This run uses the IHP SG13G2 PDK with a modified .lib file. The gates' delay, capacitance and power values were changed, so the results differ from those of the original IHP SG13G2. The other PDK files (.lef, .gds, wire RC) are unchanged.

--- src/rtl/smac_wb_out_buffer.sv ---
// smac_wb_out_buffer: output stage behind Data_Path_1x64.
// Captures out_data on each wb strobe into a DEPTH-entry FIFO and drains it to the
// output-feature-map memory over a valid/ready port with auto-incrementing word addresses.
// core_stall_n back-pressures CTRL_unit when the FIFO nears full.
// Optional build macro: WB_OVF_CNT_EN (sticky ovf flag plus a 16-bit saturating drop_cnt).
module smac_wb_out_buffer #(
    parameter int BW    = 128,
    parameter int DEPTH = 8,
    parameter int AW    = 16
) (
    input  logic                       clk,
    input  logic                       rst_n,
    input  logic                       start,
    input  logic                       flush,
    input  logic [AW-1:0]              base_addr,
    input  logic                       wb,
    input  logic [BW-1:0]              out_data,
    output logic                       core_stall_n,
    output logic                       mem_valid,
    input  logic                       mem_ready,
    output logic [AW-1:0]              mem_addr,
    output logic [BW-1:0]              mem_data,
    output logic [$clog2(DEPTH):0]     level,
    output logic                       done,
    output logic                       ovf
);

    localparam int PW = $clog2(DEPTH);
    localparam int LW = PW + 1;

    typedef enum logic [1:0] {
        ST_IDLE  = 2'b00,
        ST_RUN   = 2'b01,
        ST_DRAIN = 2'b10
    } state_t;

    state_t          state_r;
    logic [BW-1:0]   fifo_mem [DEPTH];
    logic [PW-1:0]   wr_ptr_r;
    logic [PW-1:0]   rd_ptr_r;
    logic [LW-1:0]   level_r;
    logic            mem_valid_r;
    logic [AW-1:0]   mem_addr_r;
    logic [BW-1:0]   mem_data_r;
    logic            core_stall_n_r;
    logic            done_r;

    logic            start_s;
    logic            active_s;
    logic            full_s;
    logic            pop_s;
    logic            push_s;
    logic            drop_s;
    logic [LW-1:0]   level_nxt_s;
    logic [PW-1:0]   rd_ptr_nxt_s;
    logic [BW-1:0]   head_nxt_s;

    assign start_s  = start && (state_r == ST_IDLE);
    assign active_s = (state_r != ST_IDLE);
    assign full_s   = (level_r == LW'(DEPTH));
    assign pop_s    = mem_valid_r && mem_ready;
    assign push_s   = wb && active_s && (!full_s || pop_s);
    assign drop_s   = wb && active_s && full_s && !pop_s;

    // Next occupancy and read pointer, shared by stall, valid and head prefetch.
    always_comb begin
        level_nxt_s  = level_r;
        rd_ptr_nxt_s = rd_ptr_r;
        case ({push_s, pop_s})
            2'b10:   level_nxt_s = level_r + LW'(1);
            2'b01:   level_nxt_s = level_r - LW'(1);
            default: level_nxt_s = level_r;
        endcase
        if (pop_s) begin
            rd_ptr_nxt_s = rd_ptr_r + PW'(1);
        end else begin
            rd_ptr_nxt_s = rd_ptr_r;
        end
    end

    // Next head word; bypasses the incoming word when it becomes the head this edge.
    always_comb begin
        head_nxt_s = mem_data_r;
        if (level_nxt_s == {LW{1'b0}}) begin
            head_nxt_s = mem_data_r;
        end else if (push_s && (wr_ptr_r == rd_ptr_nxt_s)) begin
            head_nxt_s = out_data;
        end else begin
            head_nxt_s = fifo_mem[rd_ptr_nxt_s];
        end
    end

    // FIFO storage array; contents are don't-care until written, so no reset.
    always_ff @(posedge clk) begin
        if (push_s) begin
            fifo_mem[wr_ptr_r] <= out_data;
        end
    end

    // Control FSM with the registered done pulse.
    always_ff @(posedge clk or negedge rst_n) begin
        if (!rst_n) begin
            state_r <= ST_IDLE;
            done_r  <= 1'b0;
        end else begin
            done_r <= 1'b0;
            case (state_r)
                ST_IDLE: begin
                    if (start) begin
                        state_r <= ST_RUN;
                    end
                end
                ST_RUN: begin
                    if (flush) begin
                        state_r <= ST_DRAIN;
                    end
                end
                ST_DRAIN: begin
                    if (level_nxt_s == {LW{1'b0}}) begin
                        state_r <= ST_IDLE;
                        done_r  <= 1'b1;
                    end
                end
                default: begin
                    state_r <= ST_IDLE;
                end
            endcase
        end
    end

    // FIFO pointers, occupancy and the registered memory-port outputs.
    always_ff @(posedge clk or negedge rst_n) begin
        if (!rst_n) begin
            wr_ptr_r       <= {PW{1'b0}};
            rd_ptr_r       <= {PW{1'b0}};
            level_r        <= {LW{1'b0}};
            mem_valid_r    <= 1'b0;
            mem_addr_r     <= {AW{1'b0}};
            mem_data_r     <= {BW{1'b0}};
            core_stall_n_r <= 1'b1;
        end else begin
            if (push_s) begin
                wr_ptr_r <= wr_ptr_r + PW'(1);
            end
            rd_ptr_r       <= rd_ptr_nxt_s;
            level_r        <= level_nxt_s;
            mem_valid_r    <= (level_nxt_s != {LW{1'b0}});
            mem_data_r     <= head_nxt_s;
            core_stall_n_r <= !(level_nxt_s >= LW'(DEPTH - 2));
            if (start_s) begin
                mem_addr_r <= base_addr;
            end else if (pop_s) begin
                mem_addr_r <= mem_addr_r + AW'(1);
            end
        end
    end

`ifdef WB_OVF_CNT_EN
    logic        ovf_r;
    logic [15:0] drop_cnt;

    // Sticky overflow flag (cleared by start) and saturating count of dropped words.
    always_ff @(posedge clk or negedge rst_n) begin
        if (!rst_n) begin
            ovf_r    <= 1'b0;
            drop_cnt <= 16'h0000;
        end else begin
            if (start_s) begin
                ovf_r <= 1'b0;
            end else if (drop_s) begin
                ovf_r <= 1'b1;
            end
            if (drop_s && (drop_cnt != 16'hFFFF)) begin
                drop_cnt <= drop_cnt + 16'h0001;
            end
        end
    end

    assign ovf = ovf_r;
`else
    assign ovf = 1'b0;
`endif

    assign core_stall_n = core_stall_n_r;
    assign mem_valid    = mem_valid_r;
    assign mem_addr     = mem_addr_r;
    assign mem_data     = mem_data_r;
    assign level        = level_r;
    assign done         = done_r;

endmodule

--- config.mk ---
export PLATFORM = ihp-sg13g2
export DESIGN_NAME = smac_wb_out_buffer
export DESIGN_NICKNAME = d
export VERILOG_FILES = /design/src/rtl/smac_wb_out_buffer.sv
export SDC_FILE = /design/constraint.sdc
export NUM_CORES = 1
export LEC_CHECK = 0
export BUFFER_PORTS_ARGS = -buffer_cell sg13g2_buf_2
export CAP_MARGIN = 20
export CELL_PAD_IN_SITES_DETAIL_PLACEMENT = 1
export CELL_PAD_IN_SITES_GLOBAL_PLACEMENT = 2
export CORE_AREA = 30 30 551 554
export CTS_CLUSTER_SIZE = 5
export DETAILED_ROUTE_END_ITERATION = 12
export DIE_AREA = 0 0 581 584
export LIB_FILES = /design/modified/sg13g2_stdcell_typ_1p20V_25C.lib
export PLACE_DENSITY = 0.76
export SLEW_MARGIN = 40
export SYNTH_ARGS = -nofsm -noshare
export SYNTH_HDL_FRONTEND = slang
export SYNTH_SLANG_ARGS = --single-unit
--- constraint.sdc ---
create_clock -name clk -period 2.3 [get_ports clk]
set_input_delay 0.46 -clock clk [delete_from_list [all_inputs] [get_ports clk]]
set_output_delay 0.46 -clock clk [all_outputs]
set_load 0.005 [all_outputs]
--- ihp-sg13g2_excerpts/config.mk ---
# Excerpt of ihp-sg13g2/config.mk
# A value set with ?= is a default, which the design's own settings replace.
export DONT_USE_CELLS += \
sg13g2_lgcp_1 \
sg13g2_sighold \
sg13g2_slgcp_1 \
sg13g2_dfrbp_2
export MIN_ROUTING_LAYER    ?= Metal2
export MAX_ROUTING_LAYER    ?= Metal5
--- ihp-sg13g2_excerpts/tech.lef ---
# Excerpt of ihp-sg13g2/lef/sg13g2_tech.lef
LAYER Metal2
  TYPE ROUTING ;
  DIRECTION VERTICAL ;
  PITCH 0.48 ;
  WIDTH 0.20 ;
END Metal2
LAYER Metal3
  TYPE ROUTING ;
  DIRECTION HORIZONTAL ;
  PITCH 0.42 ;
  WIDTH 0.20 ;
END Metal3
LAYER Metal4
  TYPE ROUTING ;
  DIRECTION VERTICAL ;
  PITCH 0.48 ;
  WIDTH 0.20 ;
END Metal4
LAYER Metal5
  TYPE ROUTING ;
  DIRECTION HORIZONTAL ;
  PITCH 0.42 ;
  WIDTH 0.20 ;
END Metal5
# Excerpt of ihp-sg13g2/lef/sg13g2_stdcell.lef
SITE CoreSite
  CLASS CORE ;
  SIZE 0.48 BY 3.78 ;
END CoreSite
--- ihp-sg13g2_excerpts/setRC.tcl ---
# Excerpt of ihp-sg13g2/setRC.tcl
# Resistance in kohm and capacitance in pF, per um of wire. Final timing uses extracted values instead.
set_layer_rc -layer Metal2 -resistance 2.53519E-03 -capacitance 1.69121E-04
set_layer_rc -layer Metal3 -resistance 1.54329E-03 -capacitance 1.82832E-04
set_layer_rc -layer Metal4 -resistance 6.31424E-04 -capacitance 1.66454E-04
set_layer_rc -layer Metal5 -resistance 6.84051E-04 -capacitance 8.57431E-05
set_wire_rc -signal -resistance 2.07259E-03 -capacitance 1.73072E-04
set_wire_rc -clock -resistance 2.48603E-03 -capacitance 1.44812E-04
--- ihp-sg13g2_excerpts/modified/cells.lib ---
/* modified .lib: these are not the original PDK's values */
/* Excerpt of the modified library that the flow read. It holds, for a selection of cell families,
   the type with the most total area after synthesis of the first run. It also covers part of the
   worst setup path after synthesis of the first run. Some of that path's arcs have their delay
   table, with only the index points near the path's slews and loads. Of an arc's conditions, only
   those that set its delay on the path are kept. The other tables are samples, cut to their first
   index points. Other cells, attributes and tables are omitted. */
/* /design/modified/sg13g2_stdcell_typ_1p20V_25C.lib (modified) */
library (sg13g2_stdcell_typ_1p20V_25C) {
  delay_model : table_lookup;
  capacitive_load_unit (1,pf);
  leakage_power_unit : "1pW";
  time_unit : "1ns";
  voltage_unit : "1V";
  input_threshold_pct_fall : 50;
  input_threshold_pct_rise : 50;
  nom_voltage : 1.2;
  output_threshold_pct_fall : 50;
  output_threshold_pct_rise : 50;
  slew_lower_threshold_pct_fall : 20;
  slew_lower_threshold_pct_rise : 20;
  slew_upper_threshold_pct_fall : 80;
  slew_upper_threshold_pct_rise : 80;
  power_lut_template (POWER_7x7ds1) {
    variable_1 : input_transition_time;
    variable_2 : total_output_net_capacitance;
  }
  lu_table_template (TIMING_DELAY_7x7ds1) {
    variable_1 : input_net_transition;
    variable_2 : total_output_net_capacitance;
  }
  power_lut_template (passive_POWER_7x1ds1) {
    variable_1 : input_transition_time;
  }
  cell (sg13g2_a21oi_1) {
    area : 9.072;
    cell_leakage_power : 105.319;
    pin (Y) {
      direction : "output";
      function : "!((A1*A2)+B1)";
      max_capacitance : 0.3;
    }
    pin (A1) {
      direction : "input";
      capacitance : 0.00304406;
    }
    pin (A2) {
      direction : "input";
      capacitance : 0.00307998;
    }
    pin (B1) {
      direction : "input";
      capacitance : 0.00290707;
    }
  }
  cell (sg13g2_a21oi_2) {
    area : 14.5152;
    pin (Y) {
      direction : "output";
      function : "!((A1*A2)+B1)";
      max_capacitance : 0.6;
      timing () {
        related_pin : "A2";
        timing_sense : negative_unate;
        timing_type : combinational;
        cell_rise (TIMING_DELAY_7x7ds1) {
          index_1 ("0.0186, 0.0966");
          index_2 ("0.001, 0.0468, 0.078");
          values ( \
            "0.0627243, 0.228439, 0.339545", \
            "0.0966148, 0.269193, 0.380455" \
          );
        }
      }
    }
    pin (A1) {
      direction : "input";
      capacitance : 0.00587117;
    }
    pin (A2) {
      direction : "input";
      capacitance : 0.00614108;
    }
    pin (B1) {
      direction : "input";
      capacitance : 0.00569651;
    }
  }
  cell (sg13g2_and2_1) {
    area : 9.072;
    cell_leakage_power : 162.38;
    pin (X) {
      direction : "output";
      function : "(A*B)";
      max_capacitance : 0.3;
    }
    pin (A) {
      direction : "input";
      capacitance : 0.00251713;
    }
    pin (B) {
      direction : "input";
      capacitance : 0.00251076;
    }
  }
  cell (sg13g2_and4_1) {
    area : 14.5152;
    pin (X) {
      direction : "output";
      function : "(A*B*C*D)";
      max_capacitance : 0.3;
      timing () {
        related_pin : "C";
        timing_sense : positive_unate;
        timing_type : combinational;
        cell_rise (TIMING_DELAY_7x7ds1) {
          index_1 ("0.0186, 0.0966");
          index_2 ("0.001, 0.0234, 0.039");
          values ( \
            "0.113969, 0.183869, 0.22177", \
            "0.137747, 0.207891, 0.24606" \
          );
        }
      }
    }
    pin (A) {
      direction : "input";
      capacitance : 0.00234607;
    }
    pin (B) {
      direction : "input";
      capacitance : 0.00247083;
    }
    pin (C) {
      direction : "input";
      capacitance : 0.00246628;
    }
    pin (D) {
      direction : "input";
      capacitance : 0.00247416;
    }
  }
  cell (sg13g2_buf_2) {
    area : 9.072;
    pin (X) {
      direction : "output";
      function : "A";
      max_capacitance : 0.6;
      timing () {
        related_pin : "A";
        timing_sense : positive_unate;
        timing_type : combinational;
        cell_fall (TIMING_DELAY_7x7ds1) {
          index_1 ("0.0186, 0.0966");
          index_2 ("0.001, 0.0468");
          values ( \
            "0.0463963, 0.0931517", \
            "0.0739698, 0.121713" \
          );
        }
      }
    }
    pin (A) {
      direction : "input";
      capacitance : 0.00233114;
    }
  }
  cell (sg13g2_buf_8) {
    area : 23.5872;
    cell_leakage_power : 789.667;
    pin (X) {
      direction : "output";
      function : "A";
      max_capacitance : 2.4;
      timing () {
        related_pin : "A";
        timing_sense : positive_unate;
        timing_type : combinational;
        cell_rise (TIMING_DELAY_7x7ds1) {
          index_1 ("0.0186, 0.0966, 0.174");
          index_2 ("0.001, 0.1872, 0.312");
          values ( \
            "0.0424615, 0.0978204, 0.131159", \
            "0.0711957, 0.127448, 0.160674", \
            "0.0898898, 0.147635, 0.180789" \
          );
        }
      }
      internal_power () {
        related_pin : "A";
        rise_power (POWER_7x7ds1) {
          index_1 ("0.0186, 0.0966, 0.174");
          index_2 ("0.001, 0.1872, 0.312");
          values ( \
            "0.0343226, 0.038248, 0.0384466", \
            "0.0336465, 0.0363627, 0.0373019", \
            "0.034069, 0.0357942, 0.0360087" \
          );
        }
      }
    }
    pin (A) {
      direction : "input";
      capacitance : 0.00762354;
    }
  }
  cell (sg13g2_dfrbpq_1) {
    area : 48.9888;
    cell_leakage_power : 633.04;
    pin (Q) {
      direction : "output";
      function : "IQ";
      max_capacitance : 0.3;
      timing () {
        related_pin : "CLK";
        timing_sense : non_unate;
        timing_type : rising_edge;
        cell_rise (TIMING_DELAY_7x7ds1) {
          index_1 ("0.0186, 0.0966");
          index_2 ("0.001, 0.0234, 0.039");
          values ( \
            "0.109418, 0.155089, 0.18541", \
            "0.135718, 0.181791, 0.212194" \
          );
        }
      }
    }
    pin (CLK) {
      direction : "input";
      capacitance : 0.00276968;
      internal_power () {
        rise_power (passive_POWER_7x1ds1) {
          index_1 ("0.0186, 0.0966, 0.174");
          values ( \
            "0.0122619, 0.0118332, 0.0118625" \
          );
        }
      }
    }
    pin (D) {
      direction : "input";
      capacitance : 0.00141962;
    }
    pin (RESET_B) {
      direction : "input";
      capacitance : 0.00508666;
    }
    ff (IQ,IQN) {
      clear : "RESET_B'";
      clocked_on : "CLK";
      next_state : "D";
    }
  }
  cell (sg13g2_inv_1) {
    area : 5.4432;
    cell_leakage_power : 49.7725;
    pin (Y) {
      direction : "output";
      function : "!(A)";
      max_capacitance : 0.3;
      timing () {
        related_pin : "A";
        timing_sense : negative_unate;
        timing_type : combinational;
        cell_rise (TIMING_DELAY_7x7ds1) {
          index_1 ("0.0186, 0.0966, 0.174");
          index_2 ("0.001, 0.0234");
          values ( \
            "0.0220042, 0.0908397", \
            "0.0426217, 0.136296", \
            "0.0529215, 0.172302" \
          );
        }
      }
    }
    pin (A) {
      direction : "input";
      capacitance : 0.0028101;
    }
  }
  cell (sg13g2_mux2_1) {
    area : 18.144;
    cell_leakage_power : 241.412;
    pin (X) {
      direction : "output";
      function : "(!S*A0)+(S*A1)";
      max_capacitance : 0.3;
      timing () {
        related_pin : "A0";
        timing_sense : positive_unate;
        timing_type : combinational;
        cell_rise (TIMING_DELAY_7x7ds1) {
          index_1 ("0.0186, 0.0966, 0.174");
          index_2 ("0.001, 0.0234, 0.039");
          values ( \
            "0.0754296, 0.142855, 0.185236", \
            "0.109336, 0.177079, 0.219553", \
            "0.13241, 0.201005, 0.243615" \
          );
        }
      }
      internal_power () {
        related_pin : "S";
        rise_power (POWER_7x7ds1) {
          index_1 ("0.0186, 0.0966");
          index_2 ("0.001, 0.0234, 0.039");
          values ( \
            "0.008986, 0.0093628, 0.00939002", \
            "0.00889558, 0.00925326, 0.00931108" \
          );
        }
      }
    }
    pin (A0) {
      direction : "input";
      capacitance : 0.00258591;
    }
    pin (A1) {
      direction : "input";
      capacitance : 0.00268269;
    }
    pin (S) {
      direction : "input";
      capacitance : 0.00469679;
    }
  }
  cell (sg13g2_nand2_1) {
    area : 7.2576;
    cell_leakage_power : 75.5584;
    pin (Y) {
      direction : "output";
      function : "!(A*B)";
      max_capacitance : 0.3;
    }
    pin (A) {
      direction : "input";
      capacitance : 0.00314566;
    }
    pin (B) {
      direction : "input";
      capacitance : 0.00324615;
    }
  }
  cell (sg13g2_nand4_1) {
    area : 10.8864;
    pin (Y) {
      direction : "output";
      function : "!(A*B*C*D)";
      max_capacitance : 0.3;
      timing () {
        related_pin : "D";
        timing_sense : negative_unate;
        timing_type : combinational;
        cell_fall (TIMING_DELAY_7x7ds1) {
          index_1 ("0.0186, 0.0966, 0.174");
          index_2 ("0.001, 0.0234, 0.039");
          values ( \
            "0.0962293, 0.302632, 0.444789", \
            "0.126201, 0.336383, 0.478958", \
            "0.14674, 0.363586, 0.506785" \
          );
        }
      }
    }
    pin (A) {
      direction : "input";
      capacitance : 0.00312942;
    }
    pin (B) {
      direction : "input";
      capacitance : 0.00328127;
    }
    pin (C) {
      direction : "input";
      capacitance : 0.00330169;
    }
    pin (D) {
      direction : "input";
      capacitance : 0.00326928;
    }
  }
  cell (sg13g2_nor3_1) {
    area : 9.072;
    cell_leakage_power : 86.5265;
    pin (Y) {
      direction : "output";
      function : "!(A+B+C)";
      max_capacitance : 0.3;
    }
    pin (A) {
      direction : "input";
      capacitance : 0.0036734;
    }
    pin (B) {
      direction : "input";
      capacitance : 0.00368716;
    }
    pin (C) {
      direction : "input";
      capacitance : 0.00353649;
    }
  }
  cell (sg13g2_nor3_2) {
    area : 16.3296;
    pin (Y) {
      direction : "output";
      function : "!(A+B+C)";
      max_capacitance : 0.6;
      timing () {
        related_pin : "B";
        timing_sense : negative_unate;
        timing_type : combinational;
        cell_rise (TIMING_DELAY_7x7ds1) {
          index_1 ("0.0186, 0.0966");
          index_2 ("0.001, 0.0468, 0.078");
          values ( \
            "0.0756961, 0.315192, 0.475775", \
            "0.104415, 0.349231, 0.510448" \
          );
        }
      }
    }
    pin (A) {
      direction : "input";
      capacitance : 0.00702682;
    }
    pin (B) {
      direction : "input";
      capacitance : 0.0070172;
    }
    pin (C) {
      direction : "input";
      capacitance : 0.00679766;
    }
  }
  cell (sg13g2_o21ai_1) {
    area : 9.072;
    cell_leakage_power : 106.378;
    pin (Y) {
      direction : "output";
      function : "!((A1+A2)*B1)";
      max_capacitance : 0.3;
      timing () {
        related_pin : "A1";
        timing_sense : negative_unate;
        timing_type : combinational;
        cell_rise (TIMING_DELAY_7x7ds1) {
          index_1 ("0.0186, 0.0966, 0.174");
          index_2 ("0.001, 0.0234, 0.039");
          values ( \
            "0.0695152, 0.232572, 0.344223", \
            "0.0991622, 0.266273, 0.378219", \
            "0.118439, 0.295116, 0.407471" \
          );
        }
      }
    }
    pin (A1) {
      direction : "input";
      capacitance : 0.00343898;
    }
    pin (A2) {
      direction : "input";
      capacitance : 0.00340741;
    }
    pin (B1) {
      direction : "input";
      capacitance : 0.00327382;
    }
  }
  cell (sg13g2_or2_1) {
    area : 9.072;
    cell_leakage_power : 142.47;
    pin (X) {
      direction : "output";
      function : "(A+B)";
      max_capacitance : 0.3;
      timing () {
        related_pin : "A";
        timing_sense : positive_unate;
        timing_type : combinational;
        cell_rise (TIMING_DELAY_7x7ds1) {
          index_1 ("0.0186, 0.0966");
          index_2 ("0.001, 0.0234");
          values ( \
            "0.043966, 0.095426", \
            "0.0729537, 0.124822" \
          );
        }
      }
    }
    pin (A) {
      direction : "input";
      capacitance : 0.00264156;
    }
    pin (B) {
      direction : "input";
      capacitance : 0.00245792;
    }
  }
  cell (sg13g2_tiehi) {
    area : 7.2576;
    cell_leakage_power : 61.5501;
    pin (L_HI) {
      direction : "output";
      function : "1";
    }
  }
  cell (sg13g2_xnor2_1) {
    area : 14.5152;
    cell_leakage_power : 196.715;
    pin (Y) {
      direction : "output";
      function : "!(A^B)";
      max_capacitance : 0.3;
    }
    pin (A) {
      direction : "input";
      capacitance : 0.00550935;
    }
    pin (B) {
      direction : "input";
      capacitance : 0.00498654;
    }
  }
  cell (sg13g2_xor2_1) {
    area : 14.5152;
    pin (X) {
      direction : "output";
      function : "(A^B)";
      max_capacitance : 0.3;
      timing () {
        related_pin : "B";
        timing_sense : positive_unate;
        timing_type : combinational;
        when : "!A";
        cell_fall (TIMING_DELAY_7x7ds1) {
          index_1 ("0.0186, 0.0966, 0.174, 0.3294");
          index_2 ("0.001, 0.0234");
          values ( \
            "0.0955381, 0.167414", \
            "0.13237, 0.20595", \
            "0.157451, 0.232882", \
            "0.193009, 0.272122" \
          );
        }
      }
    }
    pin (A) {
      direction : "input";
      capacitance : 0.00563036;
    }
    pin (B) {
      direction : "input";
      capacitance : 0.0050329;
    }
  }
}
(results with the modified .lib)
# == Cells and area after synthesis of the first run, for the excerpt's cell types ==
# synth_cells_by_type
cell,count,total_area_um2
dfrbpq_1,1183,57953.8
mux2_1,1285,23315.0
buf_8,104,2453.1
a21oi_1,265,2404.1
nor3_1,260,2358.7
o21ai_1,260,2358.7
buf_2,130,1179.4
nand2_1,139,1008.8
xnor2_1,19,275.8
xor2_1,8,116.1
nand4_1,6,65.3
inv_1,11,59.9
and2_1,5,45.4
or2_1,5,45.4
and4_1,3,43.5
nor3_2,2,32.7
a21oi_2,2,29.0
tiehi,1,7.3
types not in the excerpt (18),1003,14227.2
all cells,4691,107979.1

# == Worst setup path after synthesis of the first run, arc by arc ==
# No wires, ideal clock.
# synth_launch
path_type,input port to flip-flop
input_arrival_ns,0.4600
# synth_arcs
cell,pins,edge_in_out,in_slew_ns,load_cap_pF,cell_delay_ns
buf_8,A->X,rise->rise,0.0000,0.0118,0.0388
and4_1,C->X,rise->rise,0.0142,0.0060,0.1281
nand4_1,D->Y,rise->fall,0.0420,0.0023,0.1172
buf_2,A->X,fall->fall,0.0807,0.0186,0.0866
nor3_2,B->Y,fall->rise,0.0326,0.0152,0.1552
nand4_1,D->Y,rise->fall,0.1574,0.0050,0.1804
xor2_1,B->X,fall->fall,0.1147,0.0060,0.1549
a21oi_2,A2->Y,fall->rise,0.0840,0.0014,0.0927
# synth_capture
arrival_ns,1.4139
t_required_ns,2.2130
setup_slack_ns,0.7990

(results with the modified .lib)
==> reports/metrics.yaml, run 1 <==
run_status:
  status: "finished with violations"
  violations: "fanout limit"
worst_setup_path:
  crit_type: "flop to flop"
  cp.arrival_ns: 2.20
  required_ns: 2.53
  end_kind: "flop"
  r2r_start: "mem_valid"
  r2r_cells: 7
  rrSetupSlack_ns: 0.33
  worstReg2RegEnd: "fifo_mem[3][107]"
  crit_path_start_kind: "flop"
  cp_max_fo: 7
global_routing:
  overflow: 0
  antenna_found_initial: 3
  grt_pass1_wl_um: 369000
  track_usage_pct: 9.38
  grt_pass1_vias: 45400
  grt_start_max_net_pins: 17
synth:
  synth_compound_area_share_pct: 7.46
  synth.area.mux_share_pct: 26.3
  ys_types: 36
  synth_comb_area_leader: "multiplexers"
  syn-instance-count: 4691
  synth_xor_area_share_pct: 0.363
  yosysSeqAreaShare_pct: 53.7
  synth.top_cells.by_area: "dfrbpq_1, mux2_1, mux4_1, buf_8, a21oi_1"
  yosysTopAreaCell: "dfrbpq_1"
  syn_area_per_cell_um2: 23.0
  ys.flop_type: "dfrbpq_1"
  netlist_area_um2: 108000
  synth_top_cells_by_count: "mux2_1, dfrbpq_1, nor2_1"
  synth.most_common_cell: "mux2_1"
  synth_top_area_share_pct: 53.7
  ys_warn_count: 1
  synth.ff_latch_count: 1183
  synthSimpleGateAreaFrac_pct: 5.40
cts:
  clockBufferDepth: 4
  cts_resized: 0
  cts_sinks: 1183
  clk_pin_slew_ns: 0.02
  cts_inserted_buffers: 318
  h-tree-depth: 6
  clock_latency_ns: 0.31
  post-cts-setup-buffers: 0
  ctsHoldBuffers: 0
  cts_tree: "done"
  clockRootBuffer: "buf_16"
die:
  core_um2: 271000
  rows: 138
  io_pins: 302
  dieArea_um2: 339000
  fp.dieW_um: 581
  nWellTaps: 0
  start_util_pct: 39.8
  die_height_um: 584
sta:
  finalSetupViolCount: 0
  drv_fanout: 2
  hold_viol_final: 0
  fmax_ghz: 0.507
  maxSlewHeadroom_pct: 80.3
  slew_violations: 0
  post-route-min-period_ns: 1.97
  rsz0062_at_grt: "no"
  worst_pin_slew_ns: 0.493
  skew_ns: 0.00938
  min_period_over_period_pct: 85.8
  hold-worst-slack_ns: 0.220
  setup_slack_ns: 0.328
worst_hold_path:
  min_delay_path_depth: 2
  worstHoldStart: "mem_data[115]"
  holdPathEnd: "mem_data[115]"
  hp-class: "flop to flop"
flow_run:
  drv_cap: 0
detailed_routing:
  metal3_length_um: 114000
  drc: 0
  avgViaCountPerCell: 6.21
  dr.pass1.iters: 5
  vias: 41100
  wirelength_metal2_um: 133000
  top_layer: "Metal5"
  ant_nets: 0
  wl_per_cell_um: 38.1
  drt_iter0_drc: 1681
  wirelength_um: 252000
  wl_metal4_um: 4310
power_and_ir_drop:
  p_leak_nw: 9810
  pwr_density_cell_nw_per_um2: 801
  comb_power_share_pct: 26.4
  p_total_w: 0.106
  pwr-share-clk_pct: 26.0
  seqPwrFrac_pct: 47.7
  swShare_pct: 23.7
  irDropWorstVdd_mv: 12.1
  p_sw_w: 0.0252
  p_int_w: 0.0813
finish:
  fillers: 16600
  num-nets-final: 6743
  multiInputGateArea_um2: 42600
  synthToLayoutAreaGrowth_pct: 23.2
  fin_cells: 6613
  final_layout_size_suffix_gt1_share_pct: 12.8
  ff_latch_area_um2: 58000
place:
  hpwl_um: 191000
  io_buffers: 300
  dpl_worst_slack_ns: -0.00928
  place_inst: 6273
  place_congestion: 0.491
==> metrics by stage <==
step           area (um^2)  utilization, %  TNS, ns
3_5_place_dp        118000            43.4  -0.0188
3_3_place_gp        118000            43.4        0
5_1_grt             133000            49.0        0
2_1_floorplan       115000               -        0
6_report            133000            49.0        0
4_1_cts             133000            49.0        0
==> layer usage <==
layer,GRT usage (%),vias to the layer above
Metal5,0,-
Metal4,0.114,6
Metal3,15.7,610
Metal2,22.3,19400
Metal1,-,21000
==> kinds of logic (layout without fill, tap and decap cells) <==
kind of cell / count (synthesis) / in the layout
buf+inv: 560 / 1457
compound gates: 785 / 785
simple gates: 717 / 717
other cells: 2 / 1027
flops: 1183 / 1183
mux: 1417 / 1417
xor+xnor: 27 / 27
==> worst max-delay path by stage <==
| stage | startpoint | to | cells past startpoint | slack [ns] |
|---|---|---|---|---|
| final | mem_valid | fifo_mem[3][107] | 7 | 0.33 |
| after global routing | mem_valid | fifo_mem[3][58] | 7 | 0.18 |
| after CTS | mem_valid | fifo_mem[3][69] | 7 | 0.29 |
| after detailed placement | mem_ready | fifo_mem[3][107] | 8 | -0.009 |
| after global placement | mem_ready | fifo_mem[3][110] | 8 | 0.02 |
| after floorplan | mem_ready | mem_addr[15] | 8 | 0.80 |
==> power by group through the flow <==
| stage | clock (W) | combinational (W) | sequential [W] |
|---|---|---|---|
| after floorplan | 0 | 0.0212 | 0.0492 |
| after global placement | 0 | 0.0275 | 0.0507 |
| after detailed placement | 0 | 0.0281 | 0.0510 |
| after CTS | 0.0278 | 0.0284 | 0.0509 |
| after global routing | 0.0287 | 0.0308 | 0.0516 |
| final | 0.0277 | 0.0281 | 0.0508 |
==> registers in the layout, summed over array words and instances (netlist names) <==
register,cells
done,1
mem_data,128
mem_valid,1
mem_addr,16
level,4
state_r,2
rd_ptr_r,3
fifo_mem,1024
core_stall_n,1
wr_ptr_r,3
==> critical path, stage by stage, from the launching register on <==
cell      delay, ns
dfrbpq_1       0.21
nand2_1        0.26
a21oi_2        0.19
nand3_1        0.27
nor2_2         0.48
buf_4          0.20
buf_2          0.10
mux2_1         0.17
==> layout by cell type (no fill, tap or decap) <==
cell type	instances
inv_2	3
buf_8	29
nand3_1	11
mux4_1	132
or3_1	1
o21ai_1	260
tielo	1
nor3_1	260
buf_16	337
inv_1	11
antennanp	2
buf_2	420
a22oi_1	130
mux2_1	1285
nor2_1	274
nand4_1	6
nand2_1	139
xnor2_1	19
buf_1	607
dfrbpq_1	1183
nand3b_1	1
buf_4	50
a221oi_1	127
nand2b_1	4
or4_1	1
and2_1	5
a21oi_2	2
tiehi	1024
xor2_1	8
a21oi_1	265
nor4_2	1
nand2b_2	1
nor2_2	3
a21o_1	1
nor3_2	2
or2_1	5
and4_1	3
==> area by class of cell <==
cell class	instances	area share, %
Antenna cell	2	0.00818
Clock buffer	337	11.5
Clock inverter	1	0.00546
Inverter	13	0.0559
Multi-Input combinational cell	2946	32.0
Sequential cell	1183	43.6
Tie cell	1025	5.59
Timing Repair Buffer	1106	7.24
Note: power is estimated with default switching activity, not from simulation.
==> inputs of run 2 (changes only) <==
--- a/config.mk
+++ b/config.mk
@@ -9,12 +9,12 @@
 export CAP_MARGIN = 20
 export CELL_PAD_IN_SITES_DETAIL_PLACEMENT = 1
 export CELL_PAD_IN_SITES_GLOBAL_PLACEMENT = 2
-export CORE_AREA = 30 30 551 554
+export CORE_AREA = 30 30 415 609
 export CTS_CLUSTER_SIZE = 5
 export DETAILED_ROUTE_END_ITERATION = 12
-export DIE_AREA = 0 0 581 584
+export DIE_AREA = 0 0 445 639
 export LIB_FILES = /design/modified/sg13g2_stdcell_typ_1p20V_25C.lib
-export PLACE_DENSITY = 0.76
+export PLACE_DENSITY = 0.9
 export SLEW_MARGIN = 40
 export SYNTH_ARGS = -nofsm -noshare
 export SYNTH_HDL_FRONTEND = slang
(results with the modified .lib)
==> run 2 against run 1 <==
  * The run still ends with fanout limit unresolved
  * Sequential cell count did not move
  * Critical path depth rose by 2
  * Clock-buffer cell count did not move
  * Combinational power rose by 1%
  * Via count rose by 3.9%
  * Fmax fell by 6.2%
  * Sequential power barely moved
  * Worst setup slack got worse by 0.13 ns
  * Highest routed layer unchanged
==> reports/metrics.yaml, run 2 (synthesized netlist as in run 1, its figures left out) <==
run_status:
  status: "finished with violations"
  violations: "fanout limit"
finish:
  largest-register: "fifo_mem"
  num-nets-final: 6758  # +0.22%
  largest_register_ff_count: 1024  # unchanged
  mostFrequentLayoutCells: "mux2_1, dfrbpq_1, tiehi"
  synthToLayoutAreaGrowth_pct: 23.1  # about the same
  n_antenna_cell: 0  # -2
  final_layout_size_suffix_gt1_share_pct: 12.9  # +0.046 points
  layout_commonest_cell: "mux2_1"
  fin_util_pct: 59.8  # +11 points
power_and_ir_drop:
  p_leak_nw: 6530  # -33%
  pwr_density_cell_nw_per_um2: 805  # +0.55%
  irDropWorstVdd_mv: 9.21  # -24%
  p_total_w: 0.107  # +0.49%
detailed_routing:
  drt_iter0_drc: 2443  # +45%
  avgViaCountPerCell: 6.44  # +3.7%
  wirelength_metal2_um: 143000  # +7.6%
  drc: 0  # unchanged
  metal3_length_um: 103000  # -9.7%
  wirelength_um: 257000  # +2.2%
  vias: 42700  # +3.9%
  wl_per_cell_um: 38.8  # +2.0%
  dr.pass1.iters: 5  # unchanged
  wl_metal4_um: 10700  # +150%
  ant_nets: 0  # unchanged
cts:
  clockBufferDepth: 4  # unchanged
  ctsHoldBuffers: 0  # unchanged
  cts_sinks: 1183  # unchanged
  clockRootBuffer: "buf_16"
  h-tree-depth: 6  # unchanged
  post-cts-setup-buffers: 0  # unchanged
  cts_tree: "done"
  clk_pin_slew_ns: 0.02  # about the same
  clock_latency_ns: 0.31  # about the same
  cts_inserted_buffers: 318  # unchanged
  cts_resized: 0  # unchanged
die:
  fp.dieW_um: 445  # -23%
  start_util_pct: 48.6  # +8.8 points
  nWellTaps: 0  # unchanged
  rows: 153  # +11%
  io_pins: 302  # unchanged
  dieArea_um2: 284000  # -16%
  core_um2: 222000  # -18%
  die_height_um: 639  # +9.4%
worst_hold_path:
  worstHoldStart: "mem_data[119]"
  min_delay_path_depth: 2  # unchanged
  hp-class: "flop to flop"
  holdPathEnd: "mem_data[119]"
sta:
  worst_pin_slew_ns: 0.359  # -0.134 ns
  finalSetupViolCount: 0  # unchanged
  min_period_over_period_pct: 91.4  # +5.6 points
  setup_slack_ns: 0.198  # -0.130 ns
  maxSlewHeadroom_pct: 85.7  # +5.4 points
  rsz0062_at_grt: "no"
  hold_viol_final: 0  # unchanged
  post-route-min-period_ns: 2.10  # +0.130 ns
  drv_fanout: 1  # -1
  skew_ns: 0.0142  # +0.00481 ns
  slew_violations: 0  # unchanged
  hold-worst-slack_ns: 0.222  # +0.00198 ns
  fmax_ghz: 0.476  # -6.2%
  setup-tns-final_ns: 0  # unchanged
global_routing:
  grt_pass1_vias: 45700  # +0.74%
  grt_start_max_net_pins: 17  # unchanged
  overflow: 0  # unchanged
  grt_pass1_wl_um: 378000  # +2.2%
  antenna_found_initial: 1  # -2
  track_usage_pct: 11.5  # +2.1 points
worst_setup_path:
  cp_cell_sequence: "xnor2_1 -> mux2_1 -> o21ai_1 -> nand4_1 -> buf_2 -> buf_1 -> buf_1 -> o21ai_1 -> o21ai_1"
  crit_slowest_cell: "nand4_1"
  crit_path_start_kind: "flop"
  cp.arrival_ns: 2.32  # +0.12 ns
  crit_top_cell: "o21ai_1"
  worstReg2RegEnd: "mem_data[43]"
  required_ns: 2.52  # about the same
  r2r_start: "rd_ptr_r[2]"
  end_kind: "flop"
  rrSetupSlack_ns: 0.20  # -0.13 ns
  cp_max_fo: 8  # +1
  crit_path_max_incr_delay_ns: 0.34  # -0.14 ns
  r2r_cells: 9  # +2
  crit_type: "flop to flop"
place:
  hpwl_um: 191000  # about the same
  place_congestion: 0.505  # +2.9%
  dpl_worst_slack_ns: 0.0450  # +0.0543 ns
  io_buffers: 300  # unchanged
flow_run:
  drv_cap: 0  # unchanged
run 2: layout make-up:
class | count | area [um^2]
tie cells | 1025 | 7440
flip-flops and latches | 1183 | 58000
clock buffers | 337 | 15300
multi-input cells | 2946 | 42600
inverters | 13 | 74.4
clock inverters | 1 | 7.26
fillers | 12800 | 89400
repair buffers | 1121 | 9550
run 2: where the power goes:
group	total, W	internal, W	switching, W
Sequential	0.0510	0.0468	0.00420
Clock	0.0276	0.0198	0.00780
Combinational	0.0285	0.0147	0.0138
Total	0.107	0.0812	0.0258
run 2: layer usage:
layer   up-vias  share of wire, %  global-route usage, %
Metal1    21100                 -                      -
Metal2    20300                56                   29.9
Metal3     1237                40                   16.7
Metal4        9               4.2                  0.669
Metal5        -             0.013                      0
run 2: per-stage QoR:
step,area [um^2],std cells
5_1_grt,133000,6626
4_1_cts,133000,6626
2_1_floorplan,115000,5714
3_3_place_gp,118000,6287
6_report,133000,6626
3_5_place_dp,118000,6288
run 2: critical path, delay by kind of cell (launching register included):
family                 cells  cell delay, ns
XOR/XNOR                   1            0.23
AND/OR/NAND/NOR            1            0.34
AO/OA/AOI/OAI              3            0.49
flip-flops                 1            0.28
multiplexers               1            0.20
buffers and inverters      3            0.46
run 2: worst max-delay path by stage:
stage | depth (start not counted) | to | slack [ns] | start
finish | 9 | mem_data[43] | 0.20 | rd_ptr_r[2]
global route | 10 | mem_data[43] | 0.06 | mem_valid
CTS | 11 | mem_data[8] | 0.22 | mem_valid
detailed placement | 11 | mem_data[39] | 0.05 | mem_ready
global placement | 12 | mem_data[13] | 0.06 | mem_ready
floorplan | 8 | mem_addr[15] | 0.80 | mem_ready
==> inputs of run 3 (changes only) <==
--- a/config.mk
+++ b/config.mk
@@ -8,13 +8,14 @@
 export BUFFER_PORTS_ARGS = -buffer_cell sg13g2_buf_2
 export CAP_MARGIN = 20
 export CELL_PAD_IN_SITES_DETAIL_PLACEMENT = 1
-export CELL_PAD_IN_SITES_GLOBAL_PLACEMENT = 2
-export CORE_AREA = 30 30 415 609
+export CELL_PAD_IN_SITES_GLOBAL_PLACEMENT = 1
+export CORE_AREA = 30 30 423 622
 export CTS_CLUSTER_SIZE = 5
 export DETAILED_ROUTE_END_ITERATION = 12
-export DIE_AREA = 0 0 445 639
+export DIE_AREA = 0 0 453 652
 export LIB_FILES = /design/modified/sg13g2_stdcell_typ_1p20V_25C.lib
-export PLACE_DENSITY = 0.9
+export PLACE_DENSITY = 0.78
+export SKIP_LAST_GASP = 1
 export SLEW_MARGIN = 40
 export SYNTH_ARGS = -nofsm -noshare
 export SYNTH_HDL_FRONTEND = slang
(results with the modified .lib)
==> run 3 against run 2 <==
  * Largest power group unchanged
  * Total power grew 0.38%
  * Largest cell class unchanged
  * Clock-buffer cell count unchanged
  * The run still ends with fanout limit unresolved
  * Global-route usage shrank 0.20 points
==> reports/metrics.yaml, run 3 (synthesized netlist as in run 1, its figures left out) <==
place:
  place_inst: 6273  # -0.24%
  hpwl_um: 194000  # +1.9%
  io_buffers: 300  # unchanged
  place_congestion: 0.524  # +3.7%
cts:
  clock_latency_ns: 0.32  # about the same
  cts_inserted_buffers: 318  # unchanged
  clockBufferDepth: 4  # unchanged
  cts_resized: 0  # unchanged
  ctsHoldBuffers: 0  # unchanged
  cts_sinks: 1183  # unchanged
  post-cts-setup-buffers: 0  # unchanged
  h-tree-depth: 6  # unchanged
  cts_tree: "done"
  clockRootBuffer: "buf_16"
  clk_pin_slew_ns: 0.01  # about the same
run_status:
  violations: "fanout limit"
  status: "finished with violations"
detailed_routing:
  wl_per_cell_um: 39.6  # +2.1%
  ant_nets: 0  # unchanged
  metal3_length_um: 107000  # +4.1%
  drc: 0  # unchanged
  top_layer: "Metal5"
  vias: 43100  # +0.96%
  wirelength_um: 262000  # +1.8%
  drt_iter0_drc: 2443  # unchanged
  wirelength_metal2_um: 145000  # +1.3%
  wl_metal4_um: 9300  # -13%
  avgViaCountPerCell: 6.51  # +1.2%
  dr.pass1.iters: 5  # unchanged
worst_setup_path:
  crit_path_start_kind: "flop"
  crit_type: "flop to flop"
  required_ns: 2.51  # about the same
  end_kind: "flop"
  cp_max_fo: 7  # -1
  cp.arrival_ns: 2.23  # -0.09 ns
die:
  die_height_um: 652  # +2.0%
  core_um2: 232000  # +4.1%
  fp.dieW_um: 453  # +1.8%
  dieArea_um2: 295000  # +3.9%
  rows: 156  # +2.0%
  nWellTaps: 0  # unchanged
  io_pins: 302  # unchanged
  start_util_pct: 46.6  # -1.9 points
power_and_ir_drop:
  pwr_density_cell_nw_per_um2: 805  # about the same
  p_leak_nw: 7130  # +9.2%
  irDropWorstVdd_mv: 14.6  # +58%
finish:
  synthToLayoutAreaGrowth_pct: 23.5
  largest_register_ff_count: 1024  # unchanged
  largest-register: "fifo_mem"
  layout_commonest_cell: "mux2_1"
  final_layout_size_suffix_gt1_share_pct: 13.2  # +0.33 points
  num-nets-final: 6743  # -0.22%
  mostFrequentLayoutCells: "mux2_1, dfrbpq_1, tiehi"
  fin_cells: 6612  # -0.21%
global_routing:
  overflow: 0  # unchanged
  grt_start_max_net_pins: 17  # unchanged
  track_usage_pct: 11.3  # -0.20 points
  grt_pass1_vias: 45800  # +0.33%
  antenna_found_initial: 1  # unchanged
  grt_pass1_wl_um: 384000  # +1.6%
sta:
  setup-tns-final_ns: 0  # unchanged
  post-route-min-period_ns: 2.02  # -0.0803 ns
  maxSlewHeadroom_pct: 78.3  # -7.4 points
  drv_fanout: 1  # unchanged
  worst_pin_slew_ns: 0.545  # +0.186 ns
  min_period_over_period_pct: 87.9  # -3.5 points
  skew_ns: 0.0167  # +0.00254 ns
  rsz0062_at_grt: "no"
  hold_viol_final: 0  # unchanged
  slew_violations: 0  # unchanged
  fmax_ghz: 0.495  # +4.0%
  finalSetupViolCount: 0  # unchanged
flow_run:
  drv_cap: 0  # unchanged
worst_hold_path:
  hp-class: "flop to flop"
## run 3: cell types whose count changed in the layout (fill, tap and decap cells not counted)
cell,before,now
buf_1,617,582
antennanp,0,1
buf_2,440,432
buf_8,17,55
buf_4,47,37
## run 3: per-layer routing
metal   vias up  global-route usage, %
Metal2    20900                   29.1
Metal1    21100                      -
Metal5        -                      0
Metal3     1118                   16.8
Metal4        9                  0.447
## run 3: path summary, 6_finish.rpt
check	startpoint	to	slack (ns)	cells past startpoint
worst max-delay path	mem_valid	mem_data[43]	0.28	8
max in group asynchronous	rst_n	mem_data[80]	1.21	5
worst max register to register	mem_valid	mem_data[43]	0.28	8
worst min register to register	mem_data[122]	mem_data[122]	0.22	2
worst min-delay path	mem_data[122]	mem_data[122]	0.22	2
min in group asynchronous	rst_n	mem_data[61]	0.53	2
## run 3: cell type report
| type | instances | area, um^2 |
|---|---|---|
| clock buffer | 337 | 15300 |
| multi-input combinational | 2946 | 42600 |
| sequential | 1183 | 58000 |
| inverter | 13 | 74.4 |
| antenna | 1 | 5.44 |
| tie | 1025 | 7440 |
| fill | 13500 | 98200 |
| clock inverter | 1 | 7.26 |
| timing repair buffer | 1106 | 9980 |
## run 3: per-stage QoR
| stage | area, um^2 | hold slack [ns] | setup WS, ns | utilization (%) | power, W |
|---|---|---|---|---|---|
| after CTS | 133000 | 0.178 | 0.272 | 57.6 | 0.107 |
| after floorplan | 115000 | 0.214 | 0.799 | - | 0.0704 |
| after detailed placement | 118000 | 0.222 | 0.0307 | 51.0 | 0.0793 |
| final | 133000 | 0.223 | 0.278 | 57.6 | 0.107 |
| after global routing | 133000 | 0.146 | 0.195 | 57.6 | 0.112 |
| after global placement | 118000 | 0.218 | 0.0252 | 51.0 | 0.0782 |
## run 3: critical path, cell delays in order (launching register included)
cell and delay, ns:
dfrbpq_1 0.20, nand2_1 0.33, buf_2 0.15, nand2_1 0.06, o21ai_1 0.10, and4_1 0.32, buf_8 0.13, nor3_1 0.45
o21ai_1 0.16
## run 3: power by group
group | switching [W] | total [W] | internal, W
combinational | 0.0140 | 0.0289 | 0.0149
clock | 0.00784 | 0.0276 | 0.0198
sequential | 0.00417 | 0.0509 | 0.0468
